This design was run with a modified .lib file in place of the original IHP SG13G2 PDK's. Gate delays, capacitances and power were changed (see the excerpt below), so these are not the results of the original IHP SG13G2. The PDK's .lef, .gds and wire RC files are unchanged.

**config.mk**
```make
export PLATFORM = ihp-sg13g2
export DESIGN_NAME = piano_voice_allocator
export DESIGN_NICKNAME = d
export VERILOG_FILES = /design/src/rtl/piano_voice_allocator.sv
export SDC_FILE = /design/constraint.sdc
export NUM_CORES = 1
export LEC_CHECK = 0
export CORE_UTILIZATION = 45
export CTS_CLUSTER_DIAMETER = 30
export DETAILED_ROUTE_END_ITERATION = 10
export DONT_BUFFER_PORTS = 1
export LIB_FILES = /design/modified/sg13g2_stdcell_typ_1p20V_25C.lib
export PLACE_DENSITY = 0.73
export SLEW_MARGIN = 0
export SYNTH_ARGS = -nofsm -noshare
export SYNTH_HDL_FRONTEND = slang
export SYNTH_SLANG_ARGS = --single-unit
export TNS_END_PERCENT = 20
```
**constraint.sdc**
```tcl
create_clock -name clk -period 4.8 [get_ports clk]
set_input_delay 0.24 -clock clk [delete_from_list [all_inputs] [get_ports clk]]
set_output_delay 0.24 -clock clk [all_outputs]
set_load 0.05 [all_outputs]
```
**src/rtl/piano_voice_allocator.sv**
```systemverilog
// piano_voice_allocator
//   Shares a pool of NUM_VOICES tone-generator voices among NUM_KEYS
//   conditioned piano keys. Key edges are queued as pending on/off events
//   and one event is serviced per clock. When no voice is free, a press
//   steals the least recently allocated voice.
//
// Ports
//   clk          system clock
//   reset_n      asynchronous active-low reset
//   key          debounced key levels, 1 = pressed (bit 0 = C ... bit 7 = C2)
//   voice_en     voice v is sounding
//   voice_key    key index owned by voice v, slice [3v+2:3v]
//   voice_div    period in clocks for voice v, slice [DIV_W*v +: DIV_W]
//   voice_retrig one-cycle pulse, voice v restarts its phase counter
//   steal        one-cycle pulse, this allocation evicted a busy voice
//   active_cnt   number of voices with voice_en = 1
module piano_voice_allocator #(
  parameter int NUM_KEYS   = 8,
  parameter int NUM_VOICES = 4,
  parameter int DIV_W      = 17
) (
  input  logic                        clk,
  input  logic                        reset_n,
  input  logic [NUM_KEYS-1:0]         key,
  output logic [NUM_VOICES-1:0]       voice_en,
  output logic [NUM_VOICES*3-1:0]     voice_key,
  output logic [NUM_VOICES*DIV_W-1:0] voice_div,
  output logic [NUM_VOICES-1:0]       voice_retrig,
  output logic                        steal,
  output logic [3:0]                  active_cnt
);

  localparam int VW = $clog2(NUM_VOICES);

  logic [NUM_KEYS-1:0] key_prev, pend_on, pend_off;
  logic [2:0]          vkey [NUM_VOICES];
  logic [DIV_W-1:0]    vdiv [NUM_VOICES];
  logic [VW-1:0]       rank [NUM_VOICES];

  logic [NUM_KEYS-1:0]   rise, fall, on_clr, off_clr, own_n;
  logic [NUM_KEYS-1:0]   pend_on_n, pend_off_n;
  logic [NUM_VOICES-1:0] en_n, retrig_n;
  logic                  steal_n;
  logic [2:0]            key_n  [NUM_VOICES];
  logic [DIV_W-1:0]      div_n  [NUM_VOICES];
  logic [VW-1:0]         rank_n [NUM_VOICES];
  logic [2:0]            svc_k;
  logic [VW-1:0]         pick;
  logic                  have_free, owned;
  logic [3:0]            cnt_n;

  function automatic logic [DIV_W-1:0] period(input logic [2:0] k);
    int unsigned p;
    case (k)
      3'd0:    p = 95566;
      3'd1:    p = 85121;
      3'd2:    p = 75850;
      3'd3:    p = 71592;
      3'd4:    p = 63776;
      3'd5:    p = 56818;
      3'd6:    p = 50618;
      default: p = 47774;
    endcase
    return DIV_W'(p);
  endfunction

  function automatic logic [2:0] lowest(input logic [NUM_KEYS-1:0] m);
    logic [2:0] r;
    r = '0;
    for (int i = NUM_KEYS - 1; i >= 0; i--)
      if (m[i]) r = 3'(i);
    return r;
  endfunction

  function automatic logic [3:0] popcount(input logic [NUM_VOICES-1:0] m);
    logic [3:0] c;
    c = '0;
    for (int i = 0; i < NUM_VOICES; i++) c = c + 4'(m[i]);
    return c;
  endfunction

  assign rise = key & ~key_prev;
  assign fall = ~key & key_prev;

  always_comb begin
    en_n      = voice_en;
    retrig_n  = '0;
    steal_n   = 1'b0;
    on_clr    = '0;
    off_clr   = '0;
    svc_k     = '0;
    pick      = '0;
    have_free = 1'b0;
    owned     = 1'b0;
    for (int v = 0; v < NUM_VOICES; v++) begin
      key_n[v]  = vkey[v];
      div_n[v]  = vdiv[v];
      rank_n[v] = rank[v];
    end

    if (|pend_off) begin
      // Releases first: silence the owner, keep its key/period and age.
      svc_k = lowest(pend_off);
      off_clr[svc_k] = 1'b1;
      for (int v = 0; v < NUM_VOICES; v++)
        if (voice_en[v] && vkey[v] == svc_k) en_n[v] = 1'b0;
    end else if (|pend_on) begin
      svc_k = lowest(pend_on);
      on_clr[svc_k] = 1'b1;
      for (int v = 0; v < NUM_VOICES; v++)
        if (voice_en[v] && vkey[v] == svc_k) owned = 1'b1;
      if (!owned) begin
        for (int v = NUM_VOICES - 1; v >= 0; v--)
          if (!voice_en[v]) begin
            pick      = VW'(v);
            have_free = 1'b1;
          end
        if (!have_free) begin
          // Oldest allocation carries the highest rank.
          for (int v = 0; v < NUM_VOICES; v++)
            if (rank[v] == VW'(NUM_VOICES - 1)) pick = VW'(v);
          steal_n = 1'b1;
        end
        en_n[pick]     = 1'b1;
        key_n[pick]    = svc_k;
        div_n[pick]    = period(svc_k);
        retrig_n[pick] = 1'b1;
        for (int u = 0; u < NUM_VOICES; u++)
          if (rank[u] < rank[pick]) rank_n[u] = rank[u] + 1'b1;
        rank_n[pick] = '0;
      end
    end

    // Ownership after this cycle's update decides whether a release needs
    // an off event; this covers a key being allocated in the same cycle.
    own_n = '0;
    for (int v = 0; v < NUM_VOICES; v++)
      for (int k = 0; k < NUM_KEYS; k++)
        if (en_n[v] && key_n[v] == 3'(k)) own_n[k] = 1'b1;

    pend_on_n  = (pend_on & ~on_clr & ~fall) | rise;
    pend_off_n = (pend_off & ~off_clr) | (fall & own_n);
    cnt_n      = popcount(en_n);
  end

  // State register: edge history, event queue, voice table and ages
  always_ff @(posedge clk or negedge reset_n) begin
    if (!reset_n) begin
      key_prev     <= '0;
      pend_on      <= '0;
      pend_off     <= '0;
      voice_en     <= '0;
      voice_retrig <= '0;
      steal        <= 1'b0;
      active_cnt   <= '0;
      for (int v = 0; v < NUM_VOICES; v++) begin
        vkey[v] <= '0;
        vdiv[v] <= '0;
        rank[v] <= VW'(NUM_VOICES - 1 - v);
      end
    end else begin
      key_prev     <= key;
      pend_on      <= pend_on_n;
      pend_off     <= pend_off_n;
      voice_en     <= en_n;
      voice_retrig <= retrig_n;
      steal        <= steal_n;
      active_cnt   <= cnt_n;
      for (int v = 0; v < NUM_VOICES; v++) begin
        vkey[v] <= key_n[v];
        vdiv[v] <= div_n[v];
        rank[v] <= rank_n[v];
      end
    end
  end

  for (genvar g = 0; g < NUM_VOICES; g++) begin : g_pack
    assign voice_key[3*g +: 3]         = vkey[g];
    assign voice_div[DIV_W*g +: DIV_W] = vdiv[g];
  end

endmodule

```
**ihp-sg13g2_excerpts/config.mk**
```make
# From ihp-sg13g2/config.mk (excerpt)
# A value set with ?= is a default, which the design's own settings replace.
export DONT_USE_CELLS += \
sg13g2_lgcp_1 \
sg13g2_sighold \
sg13g2_slgcp_1 \
sg13g2_dfrbp_2
export CORE_MARGIN ?= 17.5
export PLACE_DENSITY ?= 0.65
export MIN_ROUTING_LAYER    ?= Metal2
export MAX_ROUTING_LAYER    ?= Metal5
```
**ihp-sg13g2_excerpts/tech.lef**
```lef
# From ihp-sg13g2/lef/sg13g2_tech.lef (excerpt)
LAYER Metal1
  TYPE ROUTING ;
  DIRECTION HORIZONTAL ;
  PITCH 0.42 ;
  WIDTH 0.16 ;
END Metal1
LAYER Metal2
  TYPE ROUTING ;
  DIRECTION VERTICAL ;
  PITCH 0.48 ;
  WIDTH 0.20 ;
END Metal2
LAYER Metal3
  TYPE ROUTING ;
  DIRECTION HORIZONTAL ;
  PITCH 0.42 ;
  WIDTH 0.20 ;
END Metal3
LAYER Metal4
  TYPE ROUTING ;
  DIRECTION VERTICAL ;
  PITCH 0.48 ;
  WIDTH 0.20 ;
END Metal4
LAYER Metal5
  TYPE ROUTING ;
  DIRECTION HORIZONTAL ;
  PITCH 0.42 ;
  WIDTH 0.20 ;
END Metal5
# From ihp-sg13g2/lef/sg13g2_stdcell.lef (excerpt)
SITE CoreSite
  CLASS CORE ;
  SIZE 0.48 BY 3.78 ;
END CoreSite
```
**ihp-sg13g2_excerpts/setRC.tcl**
```tcl
# From ihp-sg13g2/setRC.tcl (excerpt)
# kohm/um and pF/um, for estimates until the routed wires are extracted.
set_layer_rc -layer Metal2 -resistance 2.53519E-03 -capacitance 1.69121E-04
set_layer_rc -layer Metal3 -resistance 1.54329E-03 -capacitance 1.82832E-04
set_layer_rc -layer Metal4 -resistance 6.31424E-04 -capacitance 1.66454E-04
set_layer_rc -layer Metal5 -resistance 6.84051E-04 -capacitance 8.57431E-05
set_wire_rc -signal -resistance 2.07259E-03 -capacitance 1.73072E-04
set_wire_rc -clock -resistance 2.48603E-03 -capacitance 1.44812E-04
```
**ihp-sg13g2_excerpts/modified/cells.lib**
```liberty
/* modified .lib (not the original values) */
/* Excerpt of the modified library that the flow read. Cells: for some kinds of gate, the type with
   the most instances after synthesis of the first run. It also covers part of the worst setup path
   after layout of the first run. Some of that path's arcs have their delay table, with only the
   index points near the path's slews and loads. Of an arc's conditions, only those that set its
   delay on the path are kept. The other tables are samples, cut to their first index points. Other
   cells, attributes and tables are omitted. */
/* /design/modified/sg13g2_stdcell_typ_1p20V_25C.lib (modified) */
library (sg13g2_stdcell_typ_1p20V_25C) {
  delay_model : table_lookup;
  capacitive_load_unit (1,pf);
  leakage_power_unit : "1pW";
  time_unit : "1ns";
  voltage_unit : "1V";
  input_threshold_pct_fall : 50;
  input_threshold_pct_rise : 50;
  nom_voltage : 1.2;
  output_threshold_pct_fall : 50;
  output_threshold_pct_rise : 50;
  slew_lower_threshold_pct_fall : 20;
  slew_lower_threshold_pct_rise : 20;
  slew_upper_threshold_pct_fall : 80;
  slew_upper_threshold_pct_rise : 80;
  power_lut_template (POWER_7x7ds1) {
    variable_1 : input_transition_time;
    variable_2 : total_output_net_capacitance;
  }
  lu_table_template (TIMING_DELAY_7x7ds1) {
    variable_1 : input_net_transition;
    variable_2 : total_output_net_capacitance;
  }
  power_lut_template (passive_POWER_7x1ds1) {
    variable_1 : input_transition_time;
  }
  cell (sg13g2_a21oi_1) {
    area : 9.072;
    cell_leakage_power : 104.174;
    pin (Y) {
      direction : "output";
      function : "!((A1*A2)+B1)";
    }
    pin (A1) {
      direction : "input";
      capacitance : 0.00346601;
    }
    pin (A2) {
      direction : "input";
      capacitance : 0.00350691;
    }
    pin (B1) {
      direction : "input";
      capacitance : 0.00331003;
    }
  }
  cell (sg13g2_a221oi_1) {
    area : 14.5152;
    pin (Y) {
      direction : "output";
      function : "!((A1*A2)+(B1*B2)+C1)";
      timing () {
        related_pin : "C1";
        timing_sense : negative_unate;
        timing_type : combinational;
        when : "(!A1 * !A2 * B1 * !B2)";
        cell_rise (TIMING_DELAY_7x7ds1) {
          index_1 ("0.0186, 0.0966, 0.174");
          index_2 ("0.0234, 0.039, 0.0648, 0.108");
          values ( \
            "0.164077, 0.246022, 0.381109, 0.607329", \
            "0.18733, 0.269633, 0.405448, 0.631577", \
            "0.210418, 0.292638, 0.428028, 0.65476" \
          );
        }
      }
    }
    pin (A1) {
      direction : "input";
      capacitance : 0.00341153;
    }
    pin (A2) {
      direction : "input";
      capacitance : 0.00345284;
    }
    pin (B1) {
      direction : "input";
      capacitance : 0.00336321;
    }
    pin (B2) {
      direction : "input";
      capacitance : 0.00347368;
    }
    pin (C1) {
      direction : "input";
      capacitance : 0.00328429;
    }
  }
  cell (sg13g2_and2_1) {
    area : 9.072;
    cell_leakage_power : 82.566;
    pin (X) {
      direction : "output";
      function : "(A*B)";
      timing () {
        related_pin : "A";
        timing_sense : positive_unate;
        timing_type : combinational;
        cell_rise (TIMING_DELAY_7x7ds1) {
          index_1 ("0.0186, 0.0966, 0.174");
          index_2 ("0.001, 0.0234");
          values ( \
            "0.0483972, 0.0986099", \
            "0.0718957, 0.122819", \
            "0.087316, 0.138842" \
          );
        }
      }
    }
    pin (A) {
      direction : "input";
      capacitance : 0.0031782;
    }
    pin (B) {
      direction : "input";
      capacitance : 0.00317015;
    }
  }
  cell (sg13g2_buf_1) {
    area : 7.2576;
    cell_leakage_power : 107.007;
    pin (X) {
      direction : "output";
      function : "A";
      timing () {
        related_pin : "A";
        timing_sense : positive_unate;
        timing_type : combinational;
        cell_rise (TIMING_DELAY_7x7ds1) {
          index_1 ("0.0966, 0.174, 0.3294");
          index_2 ("0.0234, 0.039, 0.0648, 0.108");
          values ( \
            "0.111921, 0.144656, 0.198517, 0.288768", \
            "0.128084, 0.160757, 0.214709, 0.304839", \
            "0.152028, 0.184639, 0.238348, 0.328372" \
          );
        }
      }
    }
    pin (A) {
      direction : "input";
      capacitance : 0.00287451;
    }
  }
  cell (sg13g2_dfrbpq_1) {
    area : 48.9888;
    cell_leakage_power : 418.623;
    pin (Q) {
      direction : "output";
      function : "IQ";
      timing () {
        related_pin : "CLK";
        timing_sense : non_unate;
        timing_type : rising_edge;
        cell_fall (TIMING_DELAY_7x7ds1) {
          index_1 ("0.0186, 0.0966");
          index_2 ("0.0234, 0.039");
          values ( \
            "0.15893, 0.185236", \
            "0.187608, 0.214018" \
          );
        }
      }
    }
    pin (CLK) {
      direction : "input";
      capacitance : 0.0034621;
      internal_power () {
        rise_power (passive_POWER_7x1ds1) {
          index_1 ("0.0186, 0.0966");
          values ( \
            "0.0109363, 0.0105539" \
          );
        }
      }
    }
    pin (D) {
      direction : "input";
      capacitance : 0.00177452;
    }
    pin (RESET_B) {
      direction : "input";
      capacitance : 0.00635832;
    }
    ff (IQ,IQN) {
      clear : "RESET_B'";
      clocked_on : "CLK";
      next_state : "D";
    }
  }
  cell (sg13g2_inv_1) {
    area : 5.4432;
    cell_leakage_power : 66.1534;
    pin (Y) {
      direction : "output";
      function : "!(A)";
      timing () {
        related_pin : "A";
        timing_sense : negative_unate;
        timing_type : combinational;
        cell_rise (TIMING_DELAY_7x7ds1) {
          index_1 ("0.0186, 0.0966");
          index_2 ("0.001, 0.0234");
          values ( \
            "0.0152179, 0.0628237", \
            "0.0294767, 0.0942605" \
          );
        }
      }
    }
    pin (A) {
      direction : "input";
      capacitance : 0.0030395;
    }
  }
  cell (sg13g2_mux2_1) {
    area : 18.144;
    cell_leakage_power : 182.291;
    pin (X) {
      direction : "output";
      function : "(!S*A0)+(S*A1)";
      timing () {
        related_pin : "S";
        timing_sense : negative_unate;
        timing_type : combinational;
        when : "(A0 * !A1)";
        cell_fall (TIMING_DELAY_7x7ds1) {
          index_1 ("0.174, 0.3294");
          index_2 ("0.001, 0.0234");
          values ( \
            "0.129488, 0.173633", \
            "0.149934, 0.194141" \
          );
        }
      }
    }
    pin (A0) {
      direction : "input";
      capacitance : 0.00375374;
    }
    pin (A1) {
      direction : "input";
      capacitance : 0.00389422;
    }
    pin (S) {
      direction : "input";
      capacitance : 0.00681792;
    }
  }
  cell (sg13g2_nand2_1) {
    area : 7.2576;
    cell_leakage_power : 73.121;
    pin (Y) {
      direction : "output";
      function : "!(A*B)";
      timing () {
        related_pin : "B";
        timing_sense : negative_unate;
        timing_type : combinational;
        cell_fall (TIMING_DELAY_7x7ds1) {
          index_1 ("0.0186, 0.0966, 0.174");
          index_2 ("0.001, 0.0234");
          values ( \
            "0.0262957, 0.0961313", \
            "0.0447708, 0.123795", \
            "0.0554784, 0.147269" \
          );
        }
      }
      internal_power () {
        related_pin : "B";
        rise_power (POWER_7x7ds1) {
          index_1 ("0.0186, 0.0966, 0.174");
          index_2 ("0.001, 0.0234");
          values ( \
            "0.00149616, 0.00160932", \
            "0.00137915, 0.00150491", \
            "0.00146838, 0.00145761" \
          );
        }
      }
    }
    pin (A) {
      direction : "input";
      capacitance : 0.00308795;
    }
    pin (B) {
      direction : "input";
      capacitance : 0.00318659;
    }
  }
  cell (sg13g2_nor2_1) {
    area : 7.2576;
    cell_leakage_power : 57.2172;
    pin (Y) {
      direction : "output";
      function : "!(A+B)";
    }
    pin (A) {
      direction : "input";
      capacitance : 0.0040441;
    }
    pin (B) {
      direction : "input";
      capacitance : 0.00388235;
    }
  }
  cell (sg13g2_nor2_2) {
    area : 10.8864;
    pin (Y) {
      direction : "output";
      function : "!(A+B)";
      timing () {
        related_pin : "A";
        timing_sense : negative_unate;
        timing_type : combinational;
        cell_rise (TIMING_DELAY_7x7ds1) {
          index_1 ("0.0186, 0.0966, 0.174");
          index_2 ("0.039, 0.0648");
          values ( \
            "0.140951, 0.210404", \
            "0.170237, 0.240084", \
            "0.194905, 0.266142" \
          );
        }
      }
    }
    pin (A) {
      direction : "input";
      capacitance : 0.00771842;
    }
    pin (B) {
      direction : "input";
      capacitance : 0.00745375;
    }
  }
  cell (sg13g2_o21ai_1) {
    area : 9.072;
    cell_leakage_power : 113.976;
    pin (Y) {
      direction : "output";
      function : "!((A1+A2)*B1)";
      timing () {
        related_pin : "B1";
        timing_sense : negative_unate;
        timing_type : combinational;
        when : "(!A1 * A2)";
        cell_rise (TIMING_DELAY_7x7ds1) {
          index_1 ("0.0186, 0.0966, 0.174");
          index_2 ("0.001, 0.0234");
          values ( \
            "0.0272598, 0.108018", \
            "0.0519917, 0.153146", \
            "0.0650128, 0.190788" \
          );
        }
      }
      internal_power () {
        related_pin : "B1";
        rise_power (POWER_7x7ds1) {
          index_1 ("0.0186, 0.0966, 0.174");
          index_2 ("0.001, 0.0234, 0.039");
          values ( \
            "0.0012946, 0.00168719, 0.00168136", \
            "0.00117737, 0.00150676, 0.00153655", \
            "0.00129071, 0.00139619, 0.00150042" \
          );
        }
      }
    }
    pin (A1) {
      direction : "input";
      capacitance : 0.00384357;
    }
    pin (A2) {
      direction : "input";
      capacitance : 0.00380828;
    }
    pin (B1) {
      direction : "input";
      capacitance : 0.00365898;
    }
  }
  cell (sg13g2_or3_1) {
    area : 12.7008;
    cell_leakage_power : 101.196;
    pin (X) {
      direction : "output";
      function : "(A+B+C)";
    }
    pin (A) {
      direction : "input";
      capacitance : 0.00324279;
    }
    pin (B) {
      direction : "input";
      capacitance : 0.00315954;
    }
    pin (C) {
      direction : "input";
      capacitance : 0.00300385;
    }
  }
  cell (sg13g2_or4_1) {
    area : 14.5152;
    pin (X) {
      direction : "output";
      function : "(A+B+C+D)";
      timing () {
        related_pin : "B";
        timing_sense : positive_unate;
        timing_type : combinational;
        cell_fall (TIMING_DELAY_7x7ds1) {
          index_1 ("0.0186, 0.0966");
          index_2 ("0.0234, 0.039");
          values ( \
            "0.265575, 0.3064", \
            "0.291992, 0.332995" \
          );
        }
      }
    }
    pin (A) {
      direction : "input";
      capacitance : 0.00323481;
    }
    pin (B) {
      direction : "input";
      capacitance : 0.00312144;
    }
    pin (C) {
      direction : "input";
      capacitance : 0.00308049;
    }
    pin (D) {
      direction : "input";
      capacitance : 0.00297786;
    }
  }
  cell (sg13g2_tielo) {
    area : 7.2576;
    cell_leakage_power : 60.1619;
    pin (L_LO) {
      direction : "output";
      function : "0";
    }
  }
  cell (sg13g2_xnor2_1) {
    area : 14.5152;
    cell_leakage_power : 138.285;
    pin (Y) {
      direction : "output";
      function : "!(A^B)";
      timing () {
        related_pin : "A";
        timing_sense : non_unate;
        timing_type : combinational;
        cell_rise (TIMING_DELAY_7x7ds1) {
          index_1 ("0.0186, 0.0966, 0.174");
          index_2 ("0.001, 0.0234, 0.039");
          values ( \
            "0.0505884, 0.173366, 0.257003", \
            "0.0762022, 0.203282, 0.287257", \
            "0.0921139, 0.229121, 0.313822" \
          );
        }
      }
    }
    pin (A) {
      direction : "input";
      capacitance : 0.00764563;
    }
    pin (B) {
      direction : "input";
      capacitance : 0.0069201;
    }
  }
}
```
Results with the modified .lib:
* The excerpt's cells in the synthesized netlist of the first run
** Cells by type
- dfrbpq_1 :: count 124, area of all instances 6074.6 um^2
- o21ai_1 :: count 106, area of all instances 961.6 um^2
- nand2_1 :: count 106, area of all instances 769.3 um^2
- nor2_1 :: count 73, area of all instances 529.8 um^2
- a21oi_1 :: count 72, area of all instances 653.2 um^2
- inv_1 :: count 43, area of all instances 234.1 um^2
- buf_1 :: count 35, area of all instances 254.0 um^2
- a221oi_1 :: count 12, area of all instances 174.2 um^2
- mux2_1 :: count 10, area of all instances 181.4 um^2
- or3_1 :: count 8, area of all instances 101.6 um^2
- xnor2_1 :: count 7, area of all instances 101.6 um^2
- and2_1 :: count 7, area of all instances 63.5 um^2
- nor2_2 :: count 5, area of all instances 54.4 um^2
- or4_1 :: count 2, area of all instances 29.0 um^2
- tielo :: count 1, area of all instances 7.3 um^2
- types not in the excerpt (20) :: count 165, area of all instances 1862.9 um^2
- total :: count 776, area of all instances 12052.6 um^2

* Cell delays on the worst setup path of the routed design of the first run
Extracted parasitics: loads include the wires, and delays are computed at the effective capacitance, not at the whole load.
** Launch
- Kind :: reg2reg
- Launch clock arrival :: 0.2831 ns
** Arcs
- dfrbpq_1 :: timing arc CLK to Q, transitions rise to fall, input wire delay 0.0000 ns, input transition 0.0167 ns, fanout 8, output load 0.0338 pF, arc delay 0.1755 ns, output arrival 0.4586 ns
- or4_1 :: timing arc B to X, transitions fall to fall, input wire delay 0.0002 ns, input transition 0.0827 ns, fanout 6, output load 0.0355 pF, arc delay 0.3186 ns, output arrival 0.7775 ns
- nor2_2 :: timing arc A to Y, transitions fall to rise, input wire delay 0.0007 ns, input transition 0.1381 ns, fanout 8, output load 0.0642 pF, arc delay 0.2517 ns, output arrival 1.0299 ns
- mux2_1 :: timing arc S to X, transitions rise to fall, input wire delay 0.0012 ns, input transition 0.2581 ns, fanout 1, output load 0.0073 pF, arc delay 0.1529 ns, output arrival 1.1840 ns
- a221oi_1 :: timing arc C1 to Y, transitions fall to rise, input wire delay 0.0001 ns, input transition 0.0316 ns, fanout 8, output load 0.0445 pF, arc delay 0.2783 ns, output arrival 1.4624 ns
- or2_1 :: timing arc A to X, transitions rise to rise, input wire delay 0.0003 ns, input transition 0.4316 ns, fanout 5, output load 0.0347 pF, arc delay 0.2675 ns, output arrival 1.7302 ns
- or3_1 :: timing arc B to X, transitions rise to rise, input wire delay 0.0006 ns, input transition 0.1467 ns, fanout 8, output load 0.0425 pF, arc delay 0.2362 ns, output arrival 1.9670 ns
- buf_1 :: timing arc A to X, transitions rise to rise, input wire delay 0.0004 ns, input transition 0.1758 ns, fanout 7, output load 0.0398 pF, arc delay 0.1622 ns, output arrival 2.1296 ns
- buf_1 :: timing arc A to X, transitions rise to rise, input wire delay 0.0007 ns, input transition 0.1257 ns, fanout 7, output load 0.0302 pF, arc delay 0.1322 ns, output arrival 2.2625 ns
- buf_1 :: timing arc A to X, transitions rise to rise, input wire delay 0.0002 ns, input transition 0.0969 ns, fanout 8, output load 0.0381 pF, arc delay 0.1425 ns, output arrival 2.4052 ns
- nand2_1 :: timing arc B to Y, transitions rise to fall, input wire delay 0.0004 ns, input transition 0.1204 ns, fanout 1, output load 0.0041 pF, arc delay 0.0594 ns, output arrival 2.4651 ns
- o21ai_1 :: timing arc B1 to Y, transitions fall to rise, input wire delay 0.0000 ns, input transition 0.0488 ns, fanout 1, output load 0.0042 pF, arc delay 0.0497 ns, output arrival 2.5148 ns
** End of the path
- Data arrival time :: 2.5148 ns
- Data required time :: 4.9957 ns
- Path slack :: 2.4808 ns

Results with the modified .lib:
==> results.toml, run 1 <==
[logic_synthesis]
ys_warn_count = 1
synth_cell_types = 35
syn_area_um2 = 12100
yosysMostFrequentCell = "dfrbpq_1"
ys_dominant_reg_cell = "dfrbpq_1"
synth_top_cell_by_area = "dfrbpq_1"
ys_seq_area_frac = 0.504
syn_nets = 786
synthTopCellsByArea = "dfrbpq_1 (50%), o21ai_1 (8.0%), nand2_1 (6.4%)"
netlist.area_leader.share = 0.504
synth-seq-cells = 124
syn_inst = 776
synth_common_cells = "dfrbpq_1 (124), nand2_1 (106), o21ai_1 (106)"
avgSynthCellArea_um2 = 15.5

[run_status]
violations = "fanout limit"
status = "finished, violations left"

[cts]
cts_max_level = 5
clkSinkCount = 124
cts_tree = "done"
cts_max_path_buffers = 3
cts_resized = 0
cts_root_buffer = "buf_8"
cts_buffers = 49
clkTransAtPathRegs_ns = 0.02
cts_setup_buffers = 0
clk-insertion-delay-late_ns = 0.30

[grt]
grt_overflow = 0
grtUsageTotal = 0.0979
use_metal4 = 0.00404
metal3_usage = 0.172
grt_pass1_vias = 6045
gr-max-usage-layer = "Metal2"
grt_antenna_before_repair = 0
grt_start_max_net_pins = 125
grt_pass1_wl_um = 43600
grt.metal2_usage = 0.220

[route]
antenna_left = 0
drc = 0
wl_um = 28800
drt-initial-drc-count = 518
num_vias = 5985
firstDrtPassIters = 5
viasPerCell = 7.25
wire_per_inst_um = 34.9

[final_layout]
synthToLayoutAreaGrowth_pct = 12.3
diodes = 0
drive_above_1_share = 0.0861
final_util = 0.522
fin_nets = 833

[die]
row_count = 42
io_pins = 103
dieArea_um2 = 39500
coreArea_um2 = 25900
die-height_um = 199
dieWidth_um = 199
tapCellCount = 0
start_util = 0.465

[sta]
hold_viol = 0
finalClockSkew_ns = 0.0213
drv_fanout = 1
maxSlewViolCount = 0
tns_ns = 0
rsz0062_at_grt = "no"
maxSlewHeadroom = 0.807
hold_ws_ns = 0.0269
setup_viol = 0
period_needed_ns = 2.32
period_share = 0.483
tightestPinTransition_ns = 0.485
clock.fmax_ghz = 0.431

[place]
port-buffer-count = 0
gp_congestion = 0.596
post-dp-hpwl_um = 21200

[critical_path]
arrival_ns = 2.51
worstSetupPathType = "flip-flop to flip-flop"
start_kind = "flip-flop"
required_ns = 5.00
crit_path_end_kind = "flip-flop"
worstPathMaxFanout = 8

[flow_run]
cap_violations = 0

[worst_hold_path]
hold_class = "primary input to async pin"
==> per-layer routing <==
metal | vias up | wire, um | part of all wire
Metal1 | 2889 | - | -
Metal2 | 2805 | 12700 | 0.44
Metal3 | 272 | 14100 | 0.49
Metal4 | 19 | 1760 | 0.061
Metal5 | - | 147 | 0.0051
==> stage by stage <==
step,worst slack [ns],instances,cell area (um2)
2_1_floorplan,3.23,776,12100
3_3_place_gp,2.65,764,11900
3_5_place_dp,2.50,764,11900
4_1_cts,2.52,825,13500
5_1_grt,2.38,825,13500
6_report,2.48,825,13500
==> layout by cell type (no fill, tap or decap), drive strengths merged <==
| cell | count |
|---|---|
| dfrbpq | 124 |
| nand2 | 109 |
| o21ai | 106 |
| buf | 95 |
| nor2 | 78 |
| a21oi | 72 |
| inv | 44 |
| nand3 | 35 |
| nor3 | 24 |
| nor4 | 18 |
| a21o | 17 |
| a22oi | 13 |
| a221oi | 12 |
| mux2 | 10 |
| nand4 | 9 |
| or2 | 8 |
| nand2b | 8 |
| or3 | 8 |
| dlygate4sd3 | 8 |
| and2 | 7 |
| xnor2 | 7 |
| nor2b | 4 |
| or4 | 2 |
| nand3b | 2 |
| mux4 | 2 |
| and3 | 1 |
| and4 | 1 |
| tielo | 1 |
==> repair_timing <==
| item | in CTS | in global routing |
|---|---|---|
| hold buffers | 8 | 0 |
| endpoints found under the setup margin | 0 | 0 |
| hold endpoints to repair | 8 | 0 |
==> state kept, by name (all words and copies together) (netlist names) <==
signal	cells
pend_off	8
rank	8
voice_retrig	4
voice_key	12
voice_div	68
active_cnt	3
key_prev	8
steal	1
voice_en	4
pend_on	8
==> path summary, 6_finish.rpt <==
kind / to / slack, ns / cells after the start / start
setup reg to reg: voice_div[27]$_DFFE_PN0P_ / 2.48 / 11 / pend_on[0]$_DFF_PN0_
hold / removal: voice_div[14]$_DFFE_PN0P_ / 0.03 / 0 / reset_n
hold reg to reg: pend_off[0]$_DFF_PN0_ / 0.22 / 2 / key_prev[0]$_DFF_PN0_
min in group clk: pend_on[2]$_DFF_PN0_ / 0.05 / 2 / key[2]
max in group asynchronous: key_prev[2]$_DFF_PN0_ / 4.71 / 0 / reset_n
setup / recovery: voice_div[27]$_DFFE_PN0P_ / 2.48 / 11 / pend_on[0]$_DFF_PN0_
==> final cells by class <==
| cell class | instances | area [um2] |
|---|---|---|
| multi-input combinational | 553 | 5240 |
| inverter | 44 | 241 |
| clock buffer | 53 | 1540 |
| tie | 1 | 7.26 |
| fill | 1455 | 12400 |
| sequential | 124 | 6070 |
| timing repair buffer | 50 | 435 |
==> worst max-delay path, cell delays in order, from the launching register on <==
cell      delay (ns)
dfrbpq_1        0.18
or4_1           0.32
nor2_2          0.25
mux2_1          0.15
a221oi_1        0.28
or2_1           0.27
or3_1           0.24
buf_1           0.16
buf_1           0.13
buf_1           0.14
nand2_1         0.06
o21ai_1         0.05
==> kinds of logic (layout without fill, tap and decap cells) <==
| kind of cell | count (synthesis) | count (layout) | synth area share |
|---|---|---|---|
| compound gates | 220 | 220 | 0.178 |
| xor+xnor | 7 | 7 | 0.00843 |
| buf+inv | 98 | 147 | 0.0610 |
| flops | 124 | 124 | 0.504 |
| mux | 12 | 12 | 0.0214 |
| other cells | 1 | 1 | 0.000602 |
| simple gates | 314 | 314 | 0.227 |
Power of run 1 is not shown: default switching activity piles up to over one toggle a cycle in this logic, so the estimate is an artifact.
==> run 2, diff against run 1 <==
Settings changed: ABC_AREA set to 1, PLACE_DENSITY 0.73 to 0.75.
Clock period 4.8 ns to 2.1 ns, I/O delays scaled along.
Results with the modified .lib:
==> run 2 against run 1 <==
  * Via count down 5.5%
  * Core utilization rose by 0.70 points
  * The flow finishes with violations (hold timing, fanout limit)
  * Fmax grew 31%
  * Final cell count increased by 11%
  * Highest routed layer is now Metal4
  * Non-clock buffer count is 1 higher
  * Count of clock-buffer cells in the layout stayed put
  * Global-route usage down 1.0 points
  * Die area shrank 2.2%
  * Synthesized cell count rose by 7.9%
==> results.toml, run 2 <==
[run_status]
status = "finished, violations left"
violations = "hold timing, fanout limit"

[critical_path]
crit_path_end_kind = "flip-flop"
arrival_ns = 1.95
start_kind = "flip-flop"
worstPathMaxFanout = 7
required_ns = 2.28
worstSetupPathType = "flip-flop to flip-flop"

[final_layout]
final_cell_mix = "nand2_1 (280), inv_1 (124), dfrbpq_1 (124), o21ai_1 (74), nand3_1 (53)"
diodes = 0
fillerInstances = 1430
fin_nets = 924
drive_above_1_share = 0.123
regArea_um2 = 6070
largest_reg_flops = 68
layout.cells.most_common = "nand2_1"
final_area_um2 = 13500
finalNonFillerCells = 916
final_util = 0.529
synthToLayoutAreaGrowth_pct = 15.2
multi_input_area_um2 = 4590

[die]
tapCellCount = 0
dieWidth_um = 196
dieArea_um2 = 38600
io_pins = 103
coreArea_um2 = 25500
start_util = 0.459
row_count = 42
die-height_um = 196

[route]
antenna_left = 0
wire_per_inst_um = 27.5
firstDrtPassIters = 4
drc = 0
drt-initial-drc-count = 307
viasPerCell = 6.18
num_vias = 5658
wl_um = 25200

[logic_synthesis]
avgSynthCellArea_um2 = 14.0
synth-seq-cells = 124
syn_inst = 837
syn_area_um2 = 11700
synthTopCellsByArea = "dfrbpq_1 (52%), nand2_1 (17%), inv_1 (5.8%)"
ys_seq_area_frac = 0.518
ys_dominant_reg_cell = "dfrbpq_1"
synth_top_cell_by_area = "dfrbpq_1"
yosysMostFrequentCell = "nand2_1"
netlist.area_leader.share = 0.518
syn_nets = 847
ys_warn_count = 1
synth_cell_types = 29
synth_common_cells = "nand2_1 (280), dfrbpq_1 (124), inv_1 (124)"

[cts]
clk-insertion-delay-late_ns = 0.29
cts_resized = 0
cts_tree = "done"
cts_buffers = 49
cts_max_level = 5
cts_max_path_buffers = 3
cts_root_buffer = "buf_8"
clkTransAtPathRegs_ns = 0.02
clkSinkCount = 124

[flow_run]
cap_violations = 0

[sta]
clock.fmax_ghz = 0.565
hold_ws_ns = -0.0700
tns_ns = 0
finalClockSkew_ns = 0.00857
rsz0062_at_grt = "no"
maxSlewHeadroom = 0.866
hold_viol = 77
setup_viol = 0
maxSlewViolCount = 0
period_share = 0.842
drv_fanout = 1
tightestPinTransition_ns = 0.336
period_needed_ns = 1.77

[grt]
gr-max-usage-layer = "Metal2"
grt.metal2_usage = 0.208
grt_start_max_net_pins = 81
use_metal4 = 0.00161
grt_pass1_vias = 5739
metal3_usage = 0.148
grt_overflow = 0
grtUsageTotal = 0.0877
grt_pass1_wl_um = 38800
grt_antenna_before_repair = 0

[place]
post_dp_cell_area_um2 = 11700
post-dp-hpwl_um = 18300
placed_cells_incl_taps = 845
port-buffer-count = 0
gp_congestion = 0.513

[worst_hold_path]
hold_class = "primary input to async pin"
run 2: cell count changes after synthesis, sizes merged, moves of 10 or more:
cell / before / now
nand2: 109 / 310
inv: 44 / 142
nor2: 78 / 20
a21oi: 72 / 40
o21ai: 106 / 74
buf: 54 / 25
nor3: 24 / 4
nand3: 35 / 53
nor4: 18 / 0
a22oi: 13 / 1
a21o: 17 / 7
mux2: 10 / 0
run 2: per-layer routing:
layer / routed length [um] / share of wire
Metal5: 0 / 0
Metal4: 848 / 0.034
Metal3: 11900 / 0.47
Metal2: 12400 / 0.49
run 2: kinds of logic after synthesis:
family	Yosys count	synth area share
XOR/XNOR	3	0.00371
buffers and inverters	167	0.0902
AO/OA/AOI/OAI	126	0.102
flip-flops	124	0.518
AND/OR/NAND/NOR	416	0.286
other	1	0.000619
run 2: worst max-delay path, stage by stage, from the launching register on:
cell and delay (ns):
dfrbpq_1 0.15, inv_1 0.05, nand4_1 0.25, nor2_2 0.14
o21ai_1 0.17, a21oi_1 0.10, nand3_1 0.14, inv_1 0.12
nand2_1 0.16, buf_1 0.14, buf_1 0.12, o21ai_1 0.13
run 2: path summary, 6_finish.rpt:
kind | cells past startpoint | to | start | slack (ns)
worst max-delay path | 11 | voice_div[34]$_DFFE_PN0P_ | pend_off[4]$_DFF_PN0_ | 0.33
worst min-delay path | 0 | voice_div[36]$_DFFE_PN0P_ | reset_n | -0.07
worst max register to register | 11 | voice_div[34]$_DFFE_PN0P_ | pend_off[4]$_DFF_PN0_ | 0.33
worst min register to register | 1 | pend_on[6]$_DFF_PN0_ | key_prev[6]$_DFF_PN0_ | 0.22
max in group asynchronous | 4 | voice_retrig[0]$_DFF_PN0_ | reset_n | 1.39
min in group clk | 1 | key_prev[2]$_DFF_PN0_ | key[2] | 0.13
run 2: final cells by class:
class                      instances  area share
clock buffer                      53       0.114
inverter                         142      0.0609
multi-input combinational        545       0.340
sequential                       124       0.449
tie                                1    0.000537
timing repair buffer              51      0.0354
run 2: per-stage QoR:
step	setup WS, ns	hold WS [ns]
floorplan	0.783	0.129
CTS	0.346	0.0146
global placement	0.352	0.130
finish	0.331	-0.0700
detailed placement	0.357	0.130
global route	0.113	0.0557
run 2: repair_timing:
action                                 CTS  global route
hold buffers                            11             0
endpoints found under the hold margin   47             0
setup buffers                            0             0
Power of run 2 is left out for the same reason.
==> run 3, diff against run 2 <==
Clock period 2.1 ns to 1.5 ns, I/O delays scaled along.
Results with the modified .lib:
==> run 3 against run 2 <==
  * The flow finishes with violations (fanout limit)
  * Via count increased by 4.5%
  * Critical path depth increased by 9
  * Global-route usage increased by 0.16 points
  * Fmax increased by 23%
  * Final cell count increased by 8.8%
  * Non-clock buffer count increased by 81
  * Worst setup slack got worse by 0.27 ns
  * Count of clock-buffer cells in the layout unchanged
  * Clock skew increased by 0.0030 ns
  * Routed wire length increased by 6.3%
==> results.toml, run 3 (synthesis results as in run 2) <==
[grt]
grtUsageTotal = 0.0893
grt_overflow = 0
grt_pass1_vias = 5696
grt_start_max_net_pins = 44
grt_antenna_before_repair = 0
grt_pass1_wl_um = 39300

[die]
row_count = 42
start_util = 0.459
coreArea_um2 = 25500
dieWidth_um = 196
tapCellCount = 0
io_pins = 103
dieArea_um2 = 38600
die-height_um = 196

[critical_path]
start_kind = "flip-flop"
crit_top_cell = "nand2_2"
reg2reg_from = "pend_off[2]$_DFF_PN0_"
arrival_ns = 1.64
crit_family = "simple AND/OR/NAND/NOR gates"
worstSetupPathType = "flip-flop to flip-flop"
crit_path_end_kind = "flip-flop"
worstPathMaxFanout = 7
worst_path_max_delay_cell = "dfrbpq_1"
critPathBufInv = 7
cp-startpoint = "pend_off[2]$_DFF_PN0_"
required_ns = 1.70
crit_path_cell_trace = "nor2_2 -> and2_2 -> inv_8 -> nor2_2 -> o21ai_1 -> inv_2 -> nand3_1 -> inv_2 -> buf_2 -> nand3_1 -> buf_1 -> nand2_2 -> nand3_1 -> inv_2 -> nand2_1 -> nand2_1 -> inv_1 -> nand2_2 -> nand2_2 -> nand2_2"
crit_path_max_incr_delay_ns = 0.16

[flow_run]
cap_violations = 0

[power]
power.density_nw_per_um2 = 1330
switching_share = 0.457
power_leakage_nw = 802
pwr-share-seq = 0.435
power_mw = 19.0
p_sw_mw = 8.69
intPower_mw = 10.3
peakVddDrop_v = 0.0349
power_frac_clock = 0.197
combPwrFrac = 0.368

[place]
port-buffer-count = 0
post_dp_cell_area_um2 = 12100
gp_congestion = 0.554
post-dp-hpwl_um = 19200
preCtsSetupSlack_ns = -0.00485

[cts]
cts_max_path_buffers = 3
cts_tree = "done"
clk-insertion-delay-late_ns = 0.30
clkSinkCount = 124
cts_buffers = 49
clkTransAtPathRegs_ns = 0.02
cts_root_buffer = "buf_8"
cts_max_level = 5

[route]
num_vias = 5915
wire_per_inst_um = 26.8
dr_wl_metal3_um = 12300
firstDrtPassIters = 4
wl_um = 26700
drc = 0
drt-initial-drc-count = 372
antenna_left = 0
dr.max_layer_used = "Metal5"
wl_metal2_um = 13400
dr_wl_metal4_um = 1040
viasPerCell = 5.93

[sta]
setup_viol = 0
hold_ws_ns = 0.0902
setup_slack_ns = 0.0631
hold_viol = 0
period_share = 0.958
clock.fmax_ghz = 0.696
finalClockSkew_ns = 0.0116
rsz0062_at_grt = "yes"
maxSlewViolCount = 0
tightestPinTransition_ns = 0.262
period_needed_ns = 1.44
drv_fanout = 1
maxSlewHeadroom = 0.895

[run_status]
status = "finished, violations left"
violations = "fanout limit"

[final_layout]
diodes = 0
synthToLayoutAreaGrowth_pct = 21.9
layout.cells.most_common = "nand2_1"
largest_reg_flops = 68
fin_nets = 1005
drive_above_1_share = 0.165
final_cell_mix = "nand2_1 (259), inv_1 (118), dfrbpq_1 (115), buf_1 (106), o21ai_1 (74)"
final_area_um2 = 14300

[worst_hold_path]
hold_class = "primary input to flip-flop"
hp-start = "key[2]"
run 3: final timing paths:
path                                                  end  slack, ns  cells past startpoint
worst max-delay path                pend_off[2]$_DFF_PN0_       0.06                     20
worst min-delay path                key_prev[2]$_DFF_PN0_       0.09                      1
worst max register to register      pend_off[2]$_DFF_PN0_       0.06                     20
worst min register to register       pend_on[4]$_DFF_PN0_       0.22                      1
max in group asynchronous       voice_div[32]$_DFFE_PN0P_       0.57                      5
min in group asynchronous          voice_key[6]$_DFF_PN0_       0.21                      1
run 3: area by class of cell:
cell class | instances | area (um2)
tie cells | 1 | 7.26
inverters | 142 | 838
multi-input cells | 545 | 4690
fillers | 1404 | 11200
flip-flops and latches | 124 | 6090
repair buffers | 132 | 1130
clock buffers | 53 | 1540
run 3: repair_timing:
action,CTS,global route
setup endpoints to repair,6,52
setup buffers,3,23
gates resized for setup,1,45
pin swaps,0,18
hold buffers,13,0
endpoints found under the hold margin,67,0
run 3: stage by stage:
stage	cells	util	setup TNS (ns)
2_1_floorplan	837	-	0
3_3_place_gp	886	0.472	0
3_5_place_dp	886	0.472	-0.00567
4_1_cts	955	0.542	-0.00698
5_1_grt	997	0.560	-0.140
6_report	997	0.560	0
run 3: power by group through the flow:
stage	combinational, mW	clock, mW	sequential, mW
global placement	6.22	0	8.30
global route	7.79	3.95	8.40
finish	6.99	3.75	8.27
floorplan	4.36	0	8.30
detailed placement	6.35	0	8.31
CTS	6.51	3.77	8.30
run 3: metal layers:
layer,up-vias,GRT usage
Metal1,3044,-
Metal2,2678,0.214
Metal3,191,0.149
Metal4,2,0.00103
Metal5,-,0
No activity file was read; power rests on OpenSTA's default activity.
